[src/rtl/hdmi_pkg.sv]
// Shared constants and state encoding for the HDMI pixel FIFO write side.
// Imported by the write-port arbiter and its round-robin helper.
package hdmi_pkg;
  localparam int DATA_W     = 32;
  localparam int FIFO_DEPTH = 1024;
  localparam int AF_THRESH  = 1020;

  typedef enum logic {
    IDLE = 1'b0,
    XFER = 1'b1
  } state_e;
endpackage

[src/rtl/hdmi_fifo_wr_arb_rr_arb2.sv]
// Two-way round-robin pick: a lone requester wins outright,
// a tie goes to the requester named by rr_ptr.
module rr_arb2 (
  input  logic [1:0] req,
  input  logic       rr_ptr,
  output logic [1:0] gnt
);
  always_comb begin
    gnt = req;
    unique case (1'b1)
      (req == 2'b11): gnt = rr_ptr ? 2'b10 : 2'b01;
      default:        gnt = req;
    endcase
  end
endmodule

[src/rtl/hdmi_fifo_wr_arb.sv]
// Packet-granular two-requester write-port arbiter for the HDMI pixel FIFO.
// Whole lines are granted round-robin; over-length lines are cut and flagged.
module hdmi_fifo_wr_arb #(
  parameter int DATA_W        = hdmi_pkg::DATA_W,
  parameter int MAX_PKT_WORDS = 1024,
  parameter int CNT_W         = 11
) (
  input  logic              wr_clk,
  input  logic              wr_rst_n,
  input  logic              s0_valid,
  input  logic [DATA_W-1:0] s0_data,
  input  logic              s0_last,
  output logic              s0_ready,
  input  logic              s1_valid,
  input  logic [DATA_W-1:0] s1_data,
  input  logic              s1_last,
  output logic              s1_ready,
  output logic              fifo_wr_en,
  output logic [DATA_W-1:0] fifo_wr_data,
  input  logic              fifo_wr_full,
  input  logic              fifo_almost_full,
  output logic [1:0]        grant,
  output logic              busy,
  output logic              err_trunc,
  input  logic              err_clr
);
  import hdmi_pkg::*;

  state_e             state_q, state_d;
  logic [1:0]         grant_q, grant_d, pick;
  logic               rr_ptr_q;
  logic [CNT_W-1:0]   word_cnt_q;
  logic               xfer, last_sel, cnt_hit, release_pkt;
  logic [DATA_W-1:0]  data_sel;

  rr_arb2 u_rr_arb2 (
    .req    ({s1_valid, s0_valid}),
    .rr_ptr (rr_ptr_q),
    .gnt    (pick)
  );

  assign xfer     = (s0_valid & s0_ready) | (s1_valid & s1_ready);
  assign data_sel = grant_q[1] ? s1_data : s0_data;
  assign last_sel = grant_q[1] ? s1_last : s0_last;
  assign cnt_hit  = (word_cnt_q + CNT_W'(1)) == CNT_W'(MAX_PKT_WORDS);
  assign release_pkt = xfer & (last_sel | cnt_hit);

  always_ff @(posedge wr_clk) begin
    if (!wr_rst_n) begin
      state_q <= IDLE;
      grant_q <= 2'b00;
    end else begin
      state_q <= state_d;
      grant_q <= grant_d;
    end
  end

  always_comb begin
    state_d = state_q;
    grant_d = grant_q;
    unique case (state_q)
      IDLE: begin
        if (|pick) begin
          state_d = XFER;
          grant_d = pick;
        end
      end
      XFER: begin
        if (release_pkt) begin
          state_d = IDLE;
          grant_d = 2'b00;
        end
      end
    endcase
  end

  // Ready is masked during reset so no word is taken while aborting.
  always_comb begin
    s0_ready = 1'b0;
    s1_ready = 1'b0;
    busy     = (state_q == XFER);
    grant    = grant_q;
    if (wr_rst_n && state_q == XFER &&
        !fifo_almost_full && !fifo_wr_full) begin
      s0_ready = grant_q[0];
      s1_ready = grant_q[1];
    end
  end

  always_ff @(posedge wr_clk) begin
    if (!wr_rst_n) begin
      rr_ptr_q     <= 1'b0;
      word_cnt_q   <= '0;
      fifo_wr_en   <= 1'b0;
      fifo_wr_data <= '0;
      err_trunc    <= 1'b0;
    end else begin
      fifo_wr_en <= xfer;
      if (xfer) fifo_wr_data <= data_sel;
      if (release_pkt) begin
        word_cnt_q <= '0;
        rr_ptr_q   <= grant_q[0];
      end else if (xfer) begin
        word_cnt_q <= word_cnt_q + CNT_W'(1);
      end
      if (xfer & cnt_hit & ~last_sel) err_trunc <= 1'b1;
      else if (err_clr)               err_trunc <= 1'b0;
    end
  end
endmodule

[config.mk]
export PLATFORM = ihp-sg13g2
export DESIGN_NAME = hdmi_fifo_wr_arb
export DESIGN_NICKNAME = d
export VERILOG_FILES = /design/src/rtl/hdmi_pkg.sv /design/src/rtl/hdmi_fifo_wr_arb_rr_arb2.sv /design/src/rtl/hdmi_fifo_wr_arb.sv
export SDC_FILE = /design/constraint.sdc
export NUM_CORES = 1
export LEC_CHECK = 0
export BUFFER_PORTS_ARGS = -buffer_cell sg13g2_buf_2
export CAP_MARGIN = 20
export CORE_ASPECT_RATIO = 0.5
export CORE_MARGIN = 25
export CORE_UTILIZATION = 46
export CTS_BUF_LIST = sg13g2_buf_4
export DETAILED_ROUTE_END_ITERATION = 12
export GPL_ROUTABILITY_DRIVEN = 0
export PLACE_DENSITY = 0.88
export SYNTH_ARGS = -nofsm -noshare
export SYNTH_HDL_FRONTEND = slang
export SYNTH_SLANG_ARGS = --single-unit
[constraint.sdc]
create_clock -name wr_clk -period 1.2 [get_ports wr_clk]
set_input_delay 0.06 -clock wr_clk [delete_from_list [all_inputs] [get_ports wr_clk]]
set_output_delay 0.06 -clock wr_clk [all_outputs]
set_load 0.05 [all_outputs]
Word-level counts from Yosys, hierarchy flattened
Index checks and enable logic that the tools add are counted.

Bits of input ports: 73. Logic and storage cells: 45. Bits in registers: 49.

Bitwise logic cells: 10. Add/sub/neg operators: 1. Reduce and logical (&&, ||, !) cells: 9. Mux-type cells: 14. Equality and inequality tests: 4.

Operators by type and width (count): 32-bit 2-to-1 mux (1); 11-bit by 1-bit adder with 11-bit output (second input constant) (1); 11-bit equality test (second input constant) (1); 2-bit 2-to-1 mux (4); 1-bit 2-to-1 mux (7); 1-bit bitwise AND (5); 2-bit case mux with 2 select lines (1); 2-bit OR reduction (2); 1-bit logical AND (3); 1-bit inverter (3); 2-bit equality test (second input constant) (1); 1-bit zero test (2); 2-bit by 1-bit inequality test with 1-bit output (second input constant) (1); 2-bit inequality test (second input constant) (1); 1-bit bitwise OR (2); 1-bit case mux with 2 select lines (1); 2-bit AND reduction (1); 2-bit nonzero test (1).

Longest topological paths before layout
Gate-level depths: netlist of run 1.

Depth after elaboration: 9. Depth in mapped cells: 8.

Cells and area by module
From an unflattened synthesis of run 1, not the netlist that was laid out.

Cells, all modules: 288. Area, all modules: 4795.3 um2.

By module, submodules not included: hdmi_fifo_wr_arb (cells each 284, instances 1, area an instance 4762.6 um2); rr_arb2 (cells each 4, instances 1, area an instance 32.7 um2).

Worst setup path after synthesis of run 1
No wires, ideal clock.

Kind: register -> register. From: reg grant_q[1] (netlist: grant[1]). To: reg word_cnt_q[5]. Setup time: 129 ps. Slack: -102 ps. Arrival: 1173 ps. Cell stages (with the launch flop): 6. Cells stage by stage: dfrbpq_1 > buf_8 > mux2_2 > nor4_2 > nand4_1 > o21ai_1.

Word-level cells in the longest chain between the ends: 5. Elaborated cells on any way between the ends: 7. Those cells by class: mux: 2; bitwise: 4; reduce/logical: 1.

RTL lines: start: declaration (line hdmi_fifo_wr_arb.sv:30) `logic [1:0] grant_q, grant_d, pick;`; start signal: assignment (line hdmi_fifo_wr_arb.sv:54) `grant_q <= grant_d;`; 1-bit 2-to-1 mux (line hdmi_fifo_wr_arb.sv:83) `if (wr_rst_n && state_q == XFER &&`; 1-bit bitwise AND (line hdmi_fifo_wr_arb.sv:42) `assign xfer = (s0_valid & s0_ready) | (s1_valid & s1_ready);`; 1-bit bitwise OR (line hdmi_fifo_wr_arb.sv:42); 1-bit bitwise AND (line hdmi_fifo_wr_arb.sv:46) `assign release_pkt = xfer & (last_sel | cnt_hit);`; 2-bit OR reduction (no source line); end signal: assignment (line hdmi_fifo_wr_arb.sv:104) `word_cnt_q <= word_cnt_q + CNT_W'(1);`; end: declaration (line hdmi_fifo_wr_arb.sv:32) `logic [CNT_W-1:0] word_cnt_q;`.

Several ways; a longest one is shown, not always the timed one. A chain may end at the register's enable or synchronous reset.

Final worst setup path of run 1
From: reg grant_q[1] (netlist: grant[1]). To: reg err_trunc.

Word-level cells in the longest chain between the ends: 6. Elaborated cells on any way between the ends: 9. Those cells by class: mux: 3; bitwise: 5; reduce/logical: 1.

RTL lines: 1-bit 2-to-1 mux (line hdmi_fifo_wr_arb.sv:83); 1-bit bitwise AND (line hdmi_fifo_wr_arb.sv:42); 1-bit bitwise OR (line hdmi_fifo_wr_arb.sv:42); 1-bit bitwise AND (line hdmi_fifo_wr_arb.sv:106) `if (xfer & cnt_hit & ~last_sel) err_trunc <= 1'b1;`; 1-bit bitwise AND (*) (line hdmi_fifo_wr_arb.sv:106); 1-bit 2-to-1 mux / 2-bit nonzero test (equally long branches); end signal: assignment (line hdmi_fifo_wr_arb.sv:96) `err_trunc <= 1'b0;`; end signal: assignment (line hdmi_fifo_wr_arb.sv:106); end signal: assignment (line hdmi_fifo_wr_arb.sv:107) `else if (err_clr) err_trunc <= 1'b0;`; end: declaration (line hdmi_fifo_wr_arb.sv:24) `output logic err_trunc,`.

Every way passes the cells marked *; elsewhere a longest branch is shown, timed or not.

==> out/metrics.yaml, run 1 <==
outcome:
  status: "finished clean"
drt:
  ant_nets: 0
  dr_total_vias: 2496
  drtIter0Drc: 198
  avgRoutedWirePerCell_um: 23.6
  drc: 0
  routed_wl_um: 11600
  viasPerCell: 5.07
  dr.pass1.iters: 4
sta:
  finalHoldViolations: 0
  drv_slew: 0
  worstMarginPinSlew_ns: 0.208
  drv_fanout: 0
  setup_violations: 0
  fmax_mhz: 884
  layout_min_cycle_time_ns: 1.13
  slew_headroom_pct: 91.7
  rsz0062_at_grt: "false"
  post-route-worst-setup-slack_ns: 0.0684
  finalCritPeriodShare_pct: 94.3
  finalClockSkew_ns: 0.00482
floorplan:
  io_pins: 112
  die_y_um: 122
  rows: 18
  die_area_um2: 23700
  die_x_um: 194
  initial_core_util_pct: 49.1
  coreArea_um2: 9770
  taps: 0
clock_network:
  cts_tree: "done"
  htree_levels: 3
  clkLatencyLatePin_ns: 0.23
  root_buffer: "buf_4"
  numClockSinks: 49
  clockBufferDepth: 2
  cts_buffers: 9
  clk_pin_slew_ns: 0.05
  holdBufCountCts: 0
power:
  power_density_nw_per_um2: 489
  ir_drop_mv: 3.93
  leakage_uw: 0.236
synthesis:
  syn_inst: 293
  muxShareOfSynthArea_pct: 12.9
  synth_xor_area_share_pct: 0
  ys_warn_count: 1
  synth_compound_area_share_pct: 5.07
  synth-simple-area-share_pct: 27.0
  ys_types: 27
  ys_seq_area_share_pct: 50.1
  synth_comb_area_leader: "simple AND/OR/NAND/NOR gates"
  syn_area_per_cell_um2: 16.4
  ys.flop_type: "dfrbpq_1"
  ys_ff_latch: 49
  synth_area_um2: 4790
critical_path:
  reg2reg_depth: 5
  worstSetupStartpoint: "grant[1]$_SDFFE_PN0P_"
  crit_type: "reg -> reg"
  crit_fanout: 6
  start_kind: "flip-flop"
  crit_required_ns: 1.30
  crit_path_end_kind: "flip-flop"
  cp.arrival_ns: 1.23
  reg2reg_from: "grant[1]$_SDFFE_PN0P_"
hold_path:
  hold_start: "err_clr"
  whs_path_depth: 3
  hold_class: "in -> reg"
layout:
  layout.cells.non_filler: 492
  fill_cells: 515
  drive_gt1_share_pct: 27.2
  syn_to_final_growth_pct: 35.4
  layout_commonest_cell: "buf_2"
  nets: 560
  final_cell_mix: "buf_2, nor2_1, tiehi"
  antenna_cells: 0
job:
  drv_cap: 0
global_route:
  grt_use_total_pct: 6.53
  grt_pass1_wl_um: 17300
  overflow: 0
  antenna_found_initial: 0
  grt_pass1_vias: 2668
  grt_max_degree: 9
place:
  pre_cts_ws_ns: -0.0123
  numPortBuffers: 111
  place_inst: 472
  hpwlAfterDp_um: 9850
worst max-delay path, stage by stage, from the launching register on:
cell and delay, ns:
dfrbpq_2 0.23, mux2_2 0.22, nor4_2 0.18, buf_1 0.16
nand3_1 0.12, a21oi_1 0.09
layer usage:
| metal | track usage, % | vias to the layer above | routed length, µm |
|---|---|---|---|
| Metal1 | - | 1380 | - |
| Metal2 | 18.5 | 1087 | 7110 |
| Metal3 | 8.82 | 29 | 4350 |
| Metal4 | 0 | 0 | 174 |
| Metal5 | 0 | - | 0 |
per-stage QoR:
stage	TNS [ns]	total power (µW)	instance area, µm²	hold slack [ns]	utilization, %
3_5_place_dp	-0.0123	2540	6270	0.263	64.2
3_3_place_gp	0	2530	6270	0.251	64.2
6_report	0	3170	6490	0.0278	66.5
5_1_grt	0	3280	6490	0.0120	66.5
2_1_floorplan	-0.0474	2420	5140	0.159	-
4_1_cts	0	3180	6440	0.0152	66.0
area by class of cell:
type	instances	area, µm²	share of cell area, %
flip-flops and latches	49	2400	37.0
multi-input cells	212	2160	33.2
repair buffers	154	1340	20.6
tie cells	49	356	5.48
clock buffers	9	131	2.01
inverters	12	67.1	1.03
clock inverters	7	38.1	0.587
where the power goes:
part	switching, µW	total, µW	internal (µW)
clock	365	660	294
combinational	141	285	144
sequential	8.19	2230	2220
flip-flops by register name, summed over array words and instances (netlist names):
name	flops
word_cnt_q	11
rr_ptr_q	1
fifo_wr_data	32
err_trunc	1
busy	1
fifo_wr_en	1
grant	2
synthesized netlist by cell type (all sizes together), types with 3 or more instances:
library cell / count / area (µm²)
a21oi: 8 / 78.0
nand2: 8 / 58.1
nand4: 6 / 65.3
and2: 5 / 45.4
mux2: 34 / 619
and4: 3 / 43.5
nor3: 35 / 318
nor2: 71 / 515
o21ai: 11 / 99.8
a22oi: 6 / 65.1
nand3: 15 / 136
buf: 19 / 163
or2: 3 / 27.2
dfrbpq: 49 / 2400
inv: 12 / 67.1
cells by family after synthesis:
| logic type | count (synthesis) |
|---|---|
| other cells | 1 |
| flops | 49 |
| simple gates | 153 |
| mux | 34 |
| buf+inv | 31 |
| compound gates | 25 |
timing repair:
action / 4_1_cts / 5_1_grt
pin swaps: 0 / 2
setup endpoints to repair: 8 / 30
gates resized for setup: 2 / 7
gates cloned: 0 / 0
setup buffers: 0 / 4
worst paths after layout:
check / to / slack, ns
max: err_trunc$_SDFFE_PN0P_ / 0.07
min: err_trunc$_SDFFE_PN0P_ / 0.03
max reg2reg: err_trunc$_SDFFE_PN0P_ / 0.07
min reg2reg: word_cnt_q[10]$_SDFFE_PP0P_ / 0.29
Power figures use the tool's default switching activity.
==> run 2, diff against run 1 <==
--- a/config.mk
+++ b/config.mk
@@ -14,6 +14,7 @@
 export DETAILED_ROUTE_END_ITERATION = 12
 export GPL_ROUTABILITY_DRIVEN = 0
 export PLACE_DENSITY = 0.88
+export SETUP_SLACK_MARGIN = 0.4
 export SYNTH_ARGS = -nofsm -noshare
 export SYNTH_HDL_FRONTEND = slang
 export SYNTH_SLANG_ARGS = --single-unit
==> out/metrics.yaml, run 2 (synthesis gave the netlist of run 1 again) <==
drt:
  avgRoutedWirePerCell_um: 30.9
  dr.pass1.iters: 4
  routed_wl_um: 15600
  drtIter0Drc: 369
  drc: 0
  dr_total_vias: 2939
  viasPerCell: 5.83
  ant_nets: 0
critical_path:
  cpPeakStageDelay_ns: 0.21
  path_delay_family: "simple AND/OR/NAND/NOR gates"
  crit_fanout: 7
  crit_path_top_delay_cell: "dfrbpq_2"
  reg2reg_depth: 6
  worstPathCellList: "a22oi_1, buf_1, nor4_2, buf_4, nand4_1, o21ai_1"
  reg2reg_setup_slack_ns: 0.08
  start_kind: "flip-flop"
  path_depth: 6
  reg2reg_from: "grant[1]$_SDFFE_PN0P_"
  r2r_end: "word_cnt_q[5]$_SDFFE_PP0P_"
  cp_num_buf_inv: 2
  worstSetupStartpoint: "grant[1]$_SDFFE_PN0P_"
  crit_path_end_kind: "flip-flop"
  crit_required_ns: 1.30
  cp.arrival_ns: 1.21
  crit_end: "word_cnt_q[5]$_SDFFE_PP0P_"
  crit_type: "reg -> reg"
floorplan:
  coreArea_um2: 9770
  taps: 0
  die_y_um: 122
  rows: 18
  io_pins: 112
  initial_core_util_pct: 49.1
  die_area_um2: 23700
  die_x_um: 194
place:
  numPortBuffers: 111
  place_area_um2: 6500
  hpwlAfterDp_um: 9840
power:
  finalPower_uw: 3280
  ir_drop_mv: 8.74
  power_density_nw_per_um2: 426
  leakage_uw: 0.211
sta:
  setup_violations: 0
  slew_headroom_pct: 90.1
  drv_slew: 0
  finalClockSkew_ns: 0.00423
  fmax_mhz: 895
  drv_fanout: 0
  layout_min_cycle_time_ns: 1.12
  rsz0062_at_grt: "true"
  finalHoldViolations: 0
  finalCritPeriodShare_pct: 93.1
  worstMarginPinSlew_ns: 0.249
layout:
  syn_to_final_growth_pct: 60.4
  nets: 572
  drive_gt1_share_pct: 52.0
  layout_commonest_cell: "buf_2"
  final_cell_mix: "buf_2, nor2_2, tiehi"
  largest_reg_flops: 32
  largest_register: "fifo_wr_data"
  antenna_cells: 0
  final_design_area_no_fill_um2: 7690
clock_network:
  clockBufferDepth: 2
  cts_tree: "done"
  cts_buffers: 9
  clk_pin_slew_ns: 0.05
  numClockSinks: 49
  root_buffer: "buf_4"
  clkLatencyLatePin_ns: 0.23
  htree_levels: 3
global_route:
  overflow: 0
  antenna_found_initial: 0
  grt_use_total_pct: 6.97
  grt_pass1_vias: 2663
  grt_max_degree: 9
  grt_pass1_wl_um: 18300
hold_path:
  hold_class: "in -> reg"
outcome:
  status: "finished clean"
job:
  drv_cap: 0
-- run 2: what timing repair did --
item / 4_1_cts / 5_1_grt
hold endpoints to repair: 1 / 0
pin swaps: 29 / 14
setup buffers: 5 / 12
resized for setup: 70 / 60
setup endpoints to repair: 52 / 53
hold buffers: 1 / 0
-- run 2: layout make-up --
type | instances | area (µm²)
multi-input cells | 212 | 2640
clock buffers | 9 | 131
clock inverters | 7 | 38.1
flip-flops and latches | 49 | 2420
inverters | 12 | 96.2
fillers | 320 | 2080
repair buffers | 166 | 2010
tie cells | 49 | 356
-- run 2: layer usage --
metal | wire, µm | GRT usage [%]
Metal3 | 5170 | 8.79
Metal4 | 1130 | 0.527
Metal2 | 9270 | 20.1
Metal5 | 2 | 0
-- run 2: stage by stage --
stage	setup TNS (ns)	setup slack, ns	hold slack (ns)	util, %	instances
5_1_grt	0	0.0267	0.0238	78.7	504
2_1_floorplan	-0.0358	-0.0295	0.159	-	341
3_3_place_gp	0	0.150	0.255	66.6	470
3_5_place_dp	0	0.118	0.254	66.6	470
4_1_cts	0	0.190	0.0260	72.9	492
6_report	0	0.0824	0.0344	78.7	504
-- run 2: worst min-delay path by stage --
stage          startpoint                      to  slack, ns  cells past startpoint
2_1_floorplan    s0_valid   grant[0]$_SDFFE_PN0P_       0.16                      2
3_3_place_gp     s0_valid   grant[0]$_SDFFE_PN0P_       0.25                      3
3_5_place_dp     s0_valid   grant[0]$_SDFFE_PN0P_       0.25                      3
4_1_cts           err_clr  err_trunc$_SDFFE_PN0P_       0.03                      3
5_1_grt           err_clr  err_trunc$_SDFFE_PN0P_       0.02                      3
6_report          err_clr  err_trunc$_SDFFE_PN0P_       0.03                      3
-- run 2: where the power goes --
| group | switching (µW) | internal, µW | total (µW) |
|---|---|---|---|
| Clock | 388 | 295 | 683 |
| Combinational | 185 | 179 | 365 |
| Sequential | 7.94 | 2220 | 2230 |
-- run 2: tightest hold or removal path, stage by stage --
cell and delay (ns):
buf_2 0.05, nand2b_1 0.06, a21oi_1 0.05
